<file path="src/rtl/lab3_keypad_pkg.sv">
// lab3_keypad_pkg
//   Shared types and helpers for the lab3 keypad scanner.
//   scan_state_t : scanner FSM states
//   keymap()     : translates the driven column index and the one-hot
//                  row pattern into the hex code printed on the key cap
package lab3_keypad_pkg;

    typedef enum logic [1:0] {
        SCAN,
        DEB_PRESS,
        HELD,
        DEB_RELEASE
    } scan_state_t;

    // Each row holds the four key codes packed as nibbles, column 0 in the
    // low nibble, so the column index selects the nibble directly.
    function automatic logic [3:0] keymap(input logic [1:0] col_idx,
                                          input logic [3:0] row_onehot);
        logic [15:0] row_codes;
        case (row_onehot)
            4'b0001: row_codes = 16'hFB0A;
            4'b0010: row_codes = 16'hE987;
            4'b0100: row_codes = 16'hD654;
            4'b1000: row_codes = 16'hC321;
            default: row_codes = 16'h0000;
        endcase
        return row_codes[{col_idx, 2'b00} +: 4];
    endfunction

endpackage

</file>
<file path="src/rtl/lab3_stable_counter.sv">
// lab3_stable_counter
//   Counts consecutive stable cycles for the keypad debouncer.
//   Ports:
//     clk   in  system clock
//     reset in  asynchronous, active-low reset
//     clear in  zero the count (takes priority over inc)
//     inc   in  advance the count by one
//     done  out count has reached DEBOUNCE_CYC-1
module lab3_stable_counter #(
    parameter int DEBOUNCE_CYC = 400_000
) (
    input  logic clk,
    input  logic reset,
    input  logic clear,
    input  logic inc,
    output logic done
);

    localparam int CNT_W = (DEBOUNCE_CYC > 1) ? $clog2(DEBOUNCE_CYC) : 1;
    localparam logic [CNT_W-1:0] CNT_LAST = CNT_W'(DEBOUNCE_CYC - 1);

    logic [CNT_W-1:0] count;

    // The count parks at its last value instead of wrapping, so a long
    // stable period can never roll over and look like a fresh start.
    always_ff @(posedge clk or negedge reset) begin
        if (!reset) begin
            count <= '0;
        end else if (clear) begin
            count <= '0;
        end else if (inc && !done) begin
            count <= count + 1'b1;
        end
    end

    assign done = (count == CNT_LAST);

endmodule

</file>
<file path="src/rtl/lab3_keypad_scanner.sv">
// lab3_keypad_scanner
//   4x4 matrix keypad scanner: strobes the columns one-hot, samples the
//   synchronised rows, debounces press and release and emits one pulse
//   per accepted key.
//   Ports:
//     clk       in   system clock
//     reset     in   asynchronous, active-low reset
//     rows      in   raw keypad rows, active-high, asynchronous to clk
//     cols      out  one-hot column drive
//     key_valid out  one-cycle pulse when a debounced key is accepted
//     key_code  out  hex code of the last accepted key
//     key_held  out  high from accept until the release is debounced
module lab3_keypad_scanner
    import lab3_keypad_pkg::*;
#(
    parameter int SCAN_DIV     = 100_000,
    parameter int DEBOUNCE_CYC = 400_000
) (
    input  logic       clk,
    input  logic       reset,
    input  logic [3:0] rows,
    output logic [3:0] cols,
    output logic       key_valid,
    output logic [3:0] key_code,
    output logic       key_held
);

    localparam int DIV_W = (SCAN_DIV > 1) ? $clog2(SCAN_DIV) : 1;
    localparam logic [DIV_W-1:0] DIV_LAST = DIV_W'(SCAN_DIV - 1);

    scan_state_t      state;
    logic [3:0]       rows_meta;
    logic [3:0]       rows_s;
    logic [1:0]       col_idx;
    logic [DIV_W-1:0] div_cnt;
    logic [3:0]       cand_row;
    logic             rows_onehot;
    logic             dwell_end;
    logic             cand_bit;
    logic             cnt_clear;
    logic             cnt_inc;
    logic             cnt_done;

    // Two-flop synchroniser; nothing downstream ever looks at raw rows.
    always_ff @(posedge clk or negedge reset) begin
        if (!reset) begin
            rows_meta <= '0;
            rows_s    <= '0;
        end else begin
            rows_meta <= rows;
            rows_s    <= rows_meta;
        end
    end

    assign rows_onehot = (rows_s != 4'b0000) && ((rows_s & (rows_s - 4'd1)) == 4'b0000);
    assign dwell_end   = (div_cnt == DIV_LAST);
    assign cand_bit    = ((rows_s & cand_row) != 4'b0000);
    assign cols        = 4'b0001 << col_idx;

    // The one counter serves both debounce phases; it is zeroed on the way
    // into each phase and advanced only while the sampled rows stay as
    // expected for that phase.
    always_comb begin
        cnt_clear = 1'b0;
        cnt_inc   = 1'b0;
        case (state)
            SCAN:        cnt_clear = dwell_end && rows_onehot;
            DEB_PRESS:   cnt_inc   = (rows_s == cand_row);
            HELD:        cnt_clear = !cand_bit;
            DEB_RELEASE: cnt_inc   = !cand_bit;
            default:     cnt_clear = 1'b1;
        endcase
    end

    lab3_stable_counter #(
        .DEBOUNCE_CYC(DEBOUNCE_CYC)
    ) u_stable_counter (
        .clk  (clk),
        .reset(reset),
        .clear(cnt_clear),
        .inc  (cnt_inc),
        .done (cnt_done)
    );

    // Scanner FSM. The column index stays frozen outside SCAN, so the
    // candidate column is simply the current col_idx. In HELD only the
    // candidate row bit is watched, which makes other keys invisible.
    // Leaving a debounce phase always resumes at the following column.
    always_ff @(posedge clk or negedge reset) begin
        if (!reset) begin
            state     <= SCAN;
            col_idx   <= '0;
            div_cnt   <= '0;
            cand_row  <= '0;
            key_valid <= 1'b0;
            key_code  <= 4'h0;
            key_held  <= 1'b0;
        end else begin
            key_valid <= 1'b0;
            case (state)
                SCAN: begin
                    if (dwell_end) begin
                        div_cnt <= '0;
                        if (rows_onehot) begin
                            cand_row <= rows_s;
                            state    <= DEB_PRESS;
                        end else begin
                            col_idx <= col_idx + 2'd1;
                        end
                    end else begin
                        div_cnt <= div_cnt + 1'b1;
                    end
                end
                DEB_PRESS: begin
                    if (rows_s != cand_row) begin
                        state   <= SCAN;
                        col_idx <= col_idx + 2'd1;
                    end else if (cnt_done) begin
                        state     <= HELD;
                        key_valid <= 1'b1;
                        key_code  <= keymap(col_idx, cand_row);
                        key_held  <= 1'b1;
                    end
                end
                HELD: begin
                    if (!cand_bit) begin
                        state <= DEB_RELEASE;
                    end
                end
                DEB_RELEASE: begin
                    if (cand_bit) begin
                        state <= HELD;
                    end else if (cnt_done) begin
                        state    <= SCAN;
                        key_held <= 1'b0;
                        col_idx  <= col_idx + 2'd1;
                    end
                end
                default: begin
                    state <= SCAN;
                end
            endcase
        end
    end

endmodule
</file>
<file path="config.mk">
export PLATFORM = ihp-sg13g2
export DESIGN_NAME = lab3_keypad_scanner
export DESIGN_NICKNAME = d
export VERILOG_FILES = /design/src/rtl/lab3_keypad_pkg.sv /design/src/rtl/lab3_stable_counter.sv /design/src/rtl/lab3_keypad_scanner.sv
export SDC_FILE = /design/constraint.sdc
export NUM_CORES = 1
export LEC_CHECK = 0
export BUFFER_PORTS_ARGS = -buffer_cell sg13g2_buf_2
export CAP_MARGIN = 15
export CORE_UTILIZATION = 60
export DETAILED_ROUTE_END_ITERATION = 10
export PLACE_DENSITY = 0.83
export SLEW_MARGIN = 20
export SYNTH_ARGS = -nofsm -noshare
export SYNTH_HDL_FRONTEND = slang
export SYNTH_SLANG_ARGS = --single-unit
</file>
<file path="constraint.sdc">
create_clock -name clk -period 2 [get_ports clk]
set_clock_uncertainty 0.1 [all_clocks]
set_input_delay 0.4 -clock clk [delete_from_list [all_inputs] [get_ports clk]]
set_output_delay 0.4 -clock clk [all_outputs]
set_load 0.1 [all_outputs]
</file>
=== Yosys cells after proc, flatten, opt, wreduce, memory -nomap -nowiden ===
Cells that the tools add are included.

* Register bits: 58
* Logic and storage cells: 89

* Add/subtract/negate cells: 4
* Equality and inequality tests: 22
* Shift-type cells: 2
* Multiplexer cells: 31
* Bitwise operators: 3
* Reduce and logical (&&, ||, !) cells: 17

{| class="wikitable"
|+ Operator list
! operator !! count
|-
| $pmux 16 s4 || 1
|-
| $mux 16 || 3
|-
| $mux 19 || 2
|-
| $mux 2 || 12
|-
| $add 19x1->19 const B || 1
|-
| $eq 19x19->1 const B || 1
|-
| $add 17x1->17 const B || 1
|-
| $eq 17x17->1 const B || 1
|-
| $mux 17 || 1
|-
| $shiftx 16x5->4 || 1
|-
| $ne 2x2->1 const B || 7
|-
| $reduce_and 5->1 || 2
|-
| $and 4x4->4 || 2
|-
| $pmux 2 s4 || 1
|-
| $reduce_bool 4->1 || 2
|-
| $mux 1 || 7
|-
| $ne 3x2->1 const B || 2
|-
| $pmux 1 s2 || 3
|-
| $pmux 2 s3 || 1
|-
| $reduce_and 3->1 || 2
|-
| $reduce_and 6->1 || 1
|-
| $eq 2x2->1 const B || 2
|-
| $eq 4x1->1 const B || 1
|-
| $eq 4x2->1 const B || 1
|-
| 16 further kinds || 21
|}

=== Depth between registers and ports, before layout ===
Gate-level depths: netlist (run 1).

* Word-level depth: 7
* Mapped depth: 9

=== Cells and area by module ===
A second synthesis (run 1) with hierarchy kept.

* Cell total of the unflattened synthesis: 313
* Area total of the unflattened synthesis: 5,508.2 um^2

{| class="wikitable"
|+ By module, submodules not included
! module !! times used !! cells each !! area each (um^2) !! seq. area each (um^2)
|-
| lab3_keypad_scanner || 1 || 198 || 3,623.0 || 1,910.6
|-
| lab3_stable_counter || 1 || 115 || 1,885.2 || 930.8
|}

=== Worst setup path before layout (run 1) ===
No wires, ideal clock.

* Kind: register to register
* From: reg col_idx[0]
* To: reg key_code[3]
* Arrival time: 1.484 ns
* Path slack: 0.290 ns
* Stages on the path, launching flop included: 8
* Buffers on the path: 1
* Period minus slack after synthesis: 1.710 ns
* Cells stage by stage: dfrbpq_1 > buf_1 > nor2_1 > or3_1 > a21oi_1 > o21ai_1 > o21ai_1 > mux2_1

* Longest elaborated chain between the ends: 1

{| class="wikitable"
|+ Ends and longest elaborated chain
! what !! RTL line !! RTL
|-
| start: declaration || lab3_keypad_scanner.sv:34 || <nowiki>logic [1:0] col_idx;</nowiki>
|-
| start signal: assignment || lab3_keypad_scanner.sv:108 || <nowiki>col_idx <= col_idx + 2'd1;</nowiki>
|-
| start signal: assignment || lab3_keypad_scanner.sv:117 || <nowiki>col_idx <= col_idx + 2'd1;</nowiki>
|-
| start signal: assignment || lab3_keypad_scanner.sv:136 || <nowiki>col_idx <= col_idx + 2'd1;</nowiki>
|-
| $shiftx 16x5->4 || lab3_keypad_pkg.sv:27 || <nowiki>return row_codes[{col_idx, 2'b00} +: 4];</nowiki>
|-
| end signal: assignment || lab3_keypad_scanner.sv:121 || <nowiki>key_code <= keymap(col_idx, cand_row);</nowiki>
|-
| end: declaration || lab3_keypad_scanner.sv:24 || <nowiki>output logic [3:0] key_code,</nowiki>
|}

Every way passes these cells.
A chain may end at the register's enable or synchronous reset.

=== Worst setup path after layout (run 1) ===
* From: reg cand_row[1]
* To: reg u_stable_counter.count[8]

* Longest elaborated chain between the ends: 6
* Elaborated cells on any way between the ends: 9

{| class="wikitable"
|+ Ends and longest elaborated chain
! what !! RTL line !! RTL
|-
| start: declaration || lab3_keypad_scanner.sv:36 || <nowiki>logic [3:0] cand_row;</nowiki>
|-
| start signal: assignment || lab3_keypad_scanner.sv:105 || <nowiki>cand_row <= rows_s;</nowiki>
|-
| $and 4x4->4 || lab3_keypad_scanner.sv:57 || <nowiki>assign cand_bit = ((rows_s & cand_row) != 4'b0000);</nowiki>
|-
| $reduce_bool 4->1 || lab3_keypad_scanner.sv:57 ||
|-
| $logic_not 1->1 || n/a ||
|-
| $pmux 1 s2 || lab3_keypad_scanner.sv:66 || <nowiki>case (state)</nowiki>
|-
| $logic_and 1x1->1 || lab3_stable_counter.sv:31 || <nowiki>end else if (inc && !done) begin</nowiki>
|-
| $reduce_bool 2->1 (no line) || n/a ||
|-
| end signal: assignment || lab3_stable_counter.sv:32 || <nowiki>count <= count + 1'b1;</nowiki>
|-
| end: declaration || lab3_stable_counter.sv:22 || <nowiki>logic [CNT_W-1:0] count;</nowiki>
|}

Parallel ways exist; a longest one is shown, timed or not.

==> results.tsv, run 1 <==
metric	value	unit
outcome	finished with violations	
violated checks	max-fanout violations	
Critical R2R Capture	u_stable_counter.count[8]	
residual DRC count	0	
Tcrit/Tclk final	85.3	%
Layout area overhead	11.1	%
wire length per cell	22.6	um
Final WS setup	294	ps
Area after DPL	5580	um2
Finished Core Util	70.1	%
yosys warns	1	
layout cell share with drive strength beyond 1	9.58	%
Psw	0.352	mW
Reg2Reg Launch Point	cand_row[1]	
clock-pin slew on the worst setup and hold paths	30	ps
R2R setup slack	290	ps
setup tns final	0	ps
drt total wl	8.03	mm
Die Area	16900	um2
drt via density	6.38	
fill count	394	
global-route wire length before repair	13.6	mm
Design Power	2.54	mW
# rows	24	
ANT cells	0	
sequential power share	61.8	%
top cell type's share of synthesized area	52.5	%
Post-Place Worst Slack	353	ps
Syn Nets	314	
#FFs+latches synth	58	
nets	357	
data required time of the worst path	2100	ps
initial antenna violation count	0	
largest net degree at the start of global routing	17	
number of global-route vias before repair	2308	
pins over their fanout limit	1	
# Post-CTS Setup Buffers	0	
Mapped Cells	308	
# setup viols final	0	
Pint	2.18	mW
Synth area leaders	dfrbpq_1 (53%), xnor2_1 (6.7%), xor2_1 (4.6%), nor2_1 (4.3%), nand4_1 (3.6%)	
CP Launch Type	flip-flop	
Max Freq	586	MHz
CTS sink cnt	58	
Slew HR	86.4	%
TritonCTS buffer count	17	
minimum clock period	1710	ps
Synth Flop Type	dfrbpq_1	
Port Buf Inserts	15	
Top-Level Pins	16	
Starting Density	63.1	%
Critical path origin	cand_row[1]	
Post-Layout Cell Count	355	
clock power share	36.9	%
Max-Cap Viols	0	
global-route total usage across every layer	7.00	%
Comb pwr share	1.2	%
Synth top cells by count	dfrbpq_1 (58), nor2_1 (32), xnor2_1 (25), nand2_1 (20), nand3_1 (19)	
Reg2Reg Depth	7	
P_leak	195	nW
routability cong.	0.474	
crit path kind	reg -> reg	
H-tree depth	4	
fin. max-slew vios	0	
Switching Fraction	13.9	%
Worst-Skew Late Latency	330	ps
Vias	2264	
drt initial violations	186	
pwr dens	422	nW/um2
Die X	130	um
CP arrival	1810	ps
maximum vdd drop	5.09	mV
Synth Area per Inst	17.6	um2
biggest area consumer among synthesized cells	dfrbpq_1	
CTS max path bufs	2	
FF/Latch Area	2840	um2
count leader, synth	dfrbpq_1	
TritonCTS clock tree	done	
Multi-input gate area	2380	um2
design area	6010	um2
Crit. End Element	flip-flop	
hold violation count in the final report	0	
mapped cell area	5410	um2
Post-CTS Hold Buffers	0	
RSZ-0062 raised after global routing	no	
hold slack	60.8	ps
Post-CTS Resized	0	
worst slew pin tran	341	ps
Hold Crit Class	in -> reg	
router iterations before antenna repair	4	
grt ovf	0	
post-detail-place hpwl	5.89	mm
core area	8580	um2
Seq/Total Area, Yosys	52.5	%
Placed Cells	332	
root buffer cell	buf_4	
end point of the critical path	u_stable_counter.count[8]	
die height	130	um
Tapcell Cnt	0	
Crit Path Max Fanout	8	
count of cell types in the netlist	29	
Final ANT Viol Nets	0	
final cells by class:
type | instances | share of cell area (%)
multi-input cells | 224 | 39.6
clock buffers | 17 | 6.52
inverters | 13 | 1.18
clock inverters | 6 | 0.543
flip-flops and latches | 58 | 47.3
repair buffers | 37 | 4.92
power by group through the flow:
stage	combinational, mW	clock (mW)	sequential, mW
after global routing	0.0347	1.01	1.57
after CTS	0.0313	0.954	1.57
after detailed placement	0.0310	0	1.58
after floorplan	0.00808	0	1.58
after global placement	0.0302	0	1.58
final	0.0309	0.936	1.57
worst min path at each step:
stage | to | depth (start not counted) | from
after floorplan | rows_s[0] | 0 | rows_meta[0]
after global placement | rows_s[3] | 0 | rows_meta[3]
after detailed placement | rows_s[3] | 0 | rows_meta[3]
after CTS | rows_meta[2] | 1 | rows[2]
after global routing | rows_meta[2] | 1 | rows[2]
final | rows_meta[2] | 1 | rows[2]
worst max-delay path, stage by stage (launching register included):
cell and delay [ps]:
dfrbpq_1 260, xnor2_1 130, nand4_1 280, o21ai_1 230, buf_1 210, nand4_1 190
xor2_1 130, nor2_1 60
layer usage:
metal   track usage [%]  vias up  wire length (um)
Metal1                -     1197                 -
Metal2             18.2     1001              4240
Metal3             10.4       66              3370
Metal4            0.468        0               423
Metal5                0        -                 0
flip-flops by register name, indices dropped and copies added, names as in the netlist:
| signal | cells |
|---|---|
| key_code | 4 |
| col_idx | 2 |
| key_held | 1 |
| u_stable_counter.count | 19 |
| state | 2 |
| key_valid | 1 |
| cand_row | 4 |
| div_cnt | 17 |
| rows_s | 4 |
| rows_meta | 4 |
cells in the final DEF (no fill, tap or decap):
cell / netlist / layout
nor3_1: 13 / 13
and2_1: 4 / 4
xor2_1: 17 / 17
buf_4: 2 / 1
a21oi_1: 5 / 5
buf_2: 7 / 15
nand2b_1: 12 / 12
nor2_1: 32 / 32
mux2_1: 10 / 10
nor4_1: 11 / 11
inv_1: 13 / 19
dfrbpq_1: 58 / 58
nand4_1: 18 / 18
nand3_1: 19 / 19
nand2_1: 20 / 20
and3_1: 2 / 2
a22oi_1: 3 / 3
xnor2_1: 25 / 25
o21ai_1: 13 / 13
or3_1: 2 / 2
and4_1: 3 / 3
nor2_2: 1 / 1
buf_8: 0 / 16
or2_2: 1 / 1
nor2b_1: 4 / 4
buf_1: 4 / 22
a21o_1: 5 / 5
or4_1: 1 / 1
or2_1: 2 / 2
nand3b_1: 1 / 1
logic make-up (layout without fill, tap and decap cells):
kind of cell           Yosys count  count (layout)  synth area share, %
AO/OA/AOI/OAI                   26              26                 4.79
XOR/XNOR                        42              42                 11.3
buffers and inverters           26              73                 3.55
flip-flops                      58              58                 52.5
multiplexers                    10              10                 3.35
AND/OR/NAND/NOR                146             146                 24.5
Power figures use the tool's default switching activity.
==> inputs of run 2 (changes only) <==
- BUFFER_PORTS_ARGS: -buffer_cell sg13g2_buf_2 -> not set
- DONT_BUFFER_PORTS: not set -> 1
- PLACE_DENSITY: 0.83 -> 0.81
==> run 2 against run 1 <==
  * Core utilization is 1.2 points lower
  * Global-route usage down 0.10 points
  * Cell count shrank 4.2%
  * Largest power group unchanged
  * Highest routed layer unchanged
  * The flow still finishes with violations (max-fanout violations)
  * Sequential power about the same
  * Critical path type is now reg -> out
  * Power decreased by 0.26%
  * Hold slack better by 10 ps
  * Maximum frequency fell by 4.2%
  * Final area decreased by 1.7%
==> results.tsv, run 2 (synthesis gave the netlist of run 1 again) <==
metric	value	unit
outcome	finished with violations	
drt total wl	7.94	mm
Layout area overhead	9.22	%
core area	8580	um2
Top-Level Pins	16	
Largest regs	u_stable_counter.count x19, div_cnt x17	
worst slew pin tran	450	ps
drt via density	6.44	
Final WS setup	219	ps
clock-pin slew on the worst setup and hold paths	30	ps
Crit path top cell by count	buf_1	
max incr delay on CP	350	ps
Placed Cells	313	
minimum clock period	1780	ps
FF/Latch Area	2840	um2
Critical path origin	col_idx[0]	
root buffer cell	buf_4	
die height	130	um
router iterations before antenna repair	4	
H-tree depth	4	
routability cong.	0.465	
commonest non-fill, non-tap cell in the layout	dfrbpq_1	
Post-Layout Cell Count	340	
Post-Place Worst Slack	278	ps
Die Area	16900	um2
data required time of the worst path	1500	ps
Starting Density	63.1	%
Critical R2R Capture	u_stable_counter.count[18]	
CTS max path bufs	2	
CP arrival	1280	ps
violated checks	max-fanout violations	
number of global-route vias before repair	2210	
TritonCTS clock tree	done	
Biggest register	u_stable_counter.count	
initial antenna violation count	0	
ANT cells	0	
Crit Path Max Fanout	6	
Tapcell Cnt	0	
fill count	385	
maximum vdd drop	2.85	mV
Die X	130	um
Hold Crit Class	in -> async	
nets	342	
RSZ-0062 raised after global routing	no	
TritonCTS buffer count	17	
hold violation count in the final report	0	
Tcrit/Tclk final	89.0	%
Max Freq	562	MHz
largest net degree at the start of global routing	59	
Final ANT Viol Nets	0	
Design Power	2.53	mW
Post-CTS Resized	0	
# setup viols final	0	
global-route total usage across every layer	6.90	%
global-route wire length before repair	13.3	mm
R2R setup slack	240	ps
CP Launch Type	flip-flop	
Post-CTS Hold Buffers	4	
Port Buf Inserts	0	
Multi-input gate area	2380	um2
Slew HR	82.0	%
fin. max-slew vios	0	
Reg2Reg Launch Point	cand_row[2]	
most frequent cells in the layout	dfrbpq_1 (58), nor2_1 (32), xnor2_1 (25)	
max reg flops	19	
CTS sink cnt	58	
crit-path cells	buf_1 -> nand2_1 -> inv_1 -> buf_1	
layout cell share with drive strength beyond 1	5.59	%
# rows	24	
post-detail-place hpwl	5.46	mm
Max-Cap Viols	0	
setup tns final	0	ps
Worst-Skew Late Latency	330	ps
Crit. End Element	primary output	
pwr dens	428	nW/um2
drt initial violations	183	
wire length per cell	23.4	um
residual DRC count	0	
grt ovf	0	
CP max-delay cell	buf_1	
Reg2Reg Depth	7	
pins over their fanout limit	1	
end point of the critical path	cols[3]	
crit path kind	reg -> out	
P_leak	204	nW
# Post-CTS Setup Buffers	0	
Vias	2190	
run 2: changes by cell type in the layout (fill, tap and decap cells not counted):
| cell | change |
|---|---|
| buf_1 | -4 |
| dlygate4sd3_1 | +4 |
| buf_2 | -15 |
run 2: final cells by class:
type                            instances  area share, %
Inverter                               13           1.20
Timing Repair Buffer                   22           3.32
Sequential cell                        58           48.1
Clock buffer                           17           6.63
Clock inverter                          6          0.553
Multi-Input combinational cell        224           40.2
run 2: worst max-delay path: cells and delay by family, from the launching register on:
kind	cells	cell delay, ps
buffers and inverters	3	580
DFF	1	230
and+or+nand+nor	1	140
run 2: worst min-delay path by stage:
stage / cells after the start / to / slack [ps]
3_3_place_gp: 0 / rows_s[3] / 80
4_1_cts: 0 / u_stable_counter.count[10] / 80
5_1_grt: 0 / u_stable_counter.count[0] / 50
6_report: 0 / u_stable_counter.count[0] / 70
3_5_place_dp: 0 / rows_s[3] / 90
2_1_floorplan: 0 / rows_s[0] / 80
run 2: power breakdown:
| part | switching [mW] | internal (mW) |
|---|---|---|
| clock | 0.335 | 0.610 |
| combinational | 0.00598 | 0.00881 |
| sequential | 0.00448 | 1.56 |
| total | 0.346 | 2.18 |
run 2: metal layers:
metal	track usage, %	wire (um)	up-vias
Metal1	-	-	1165
Metal2	18.3	4400	987
Metal3	10.4	3370	38
Metal4	0	170	0
Metal5	0	0	-
run 2: metrics by stage:
| step | utilization, % | hold slack (ps) | instance area (um2) |
|---|---|---|---|
| global route | 68.9 | 50.3 | 5910 |
| global placement | 63.2 | 84.7 | 5420 |
| CTS | 68.9 | 77.0 | 5910 |
| detailed placement | 63.2 | 87.5 | 5420 |
| finish | 68.9 | 70.8 | 5910 |
| floorplan | - | 83.6 | 5410 |
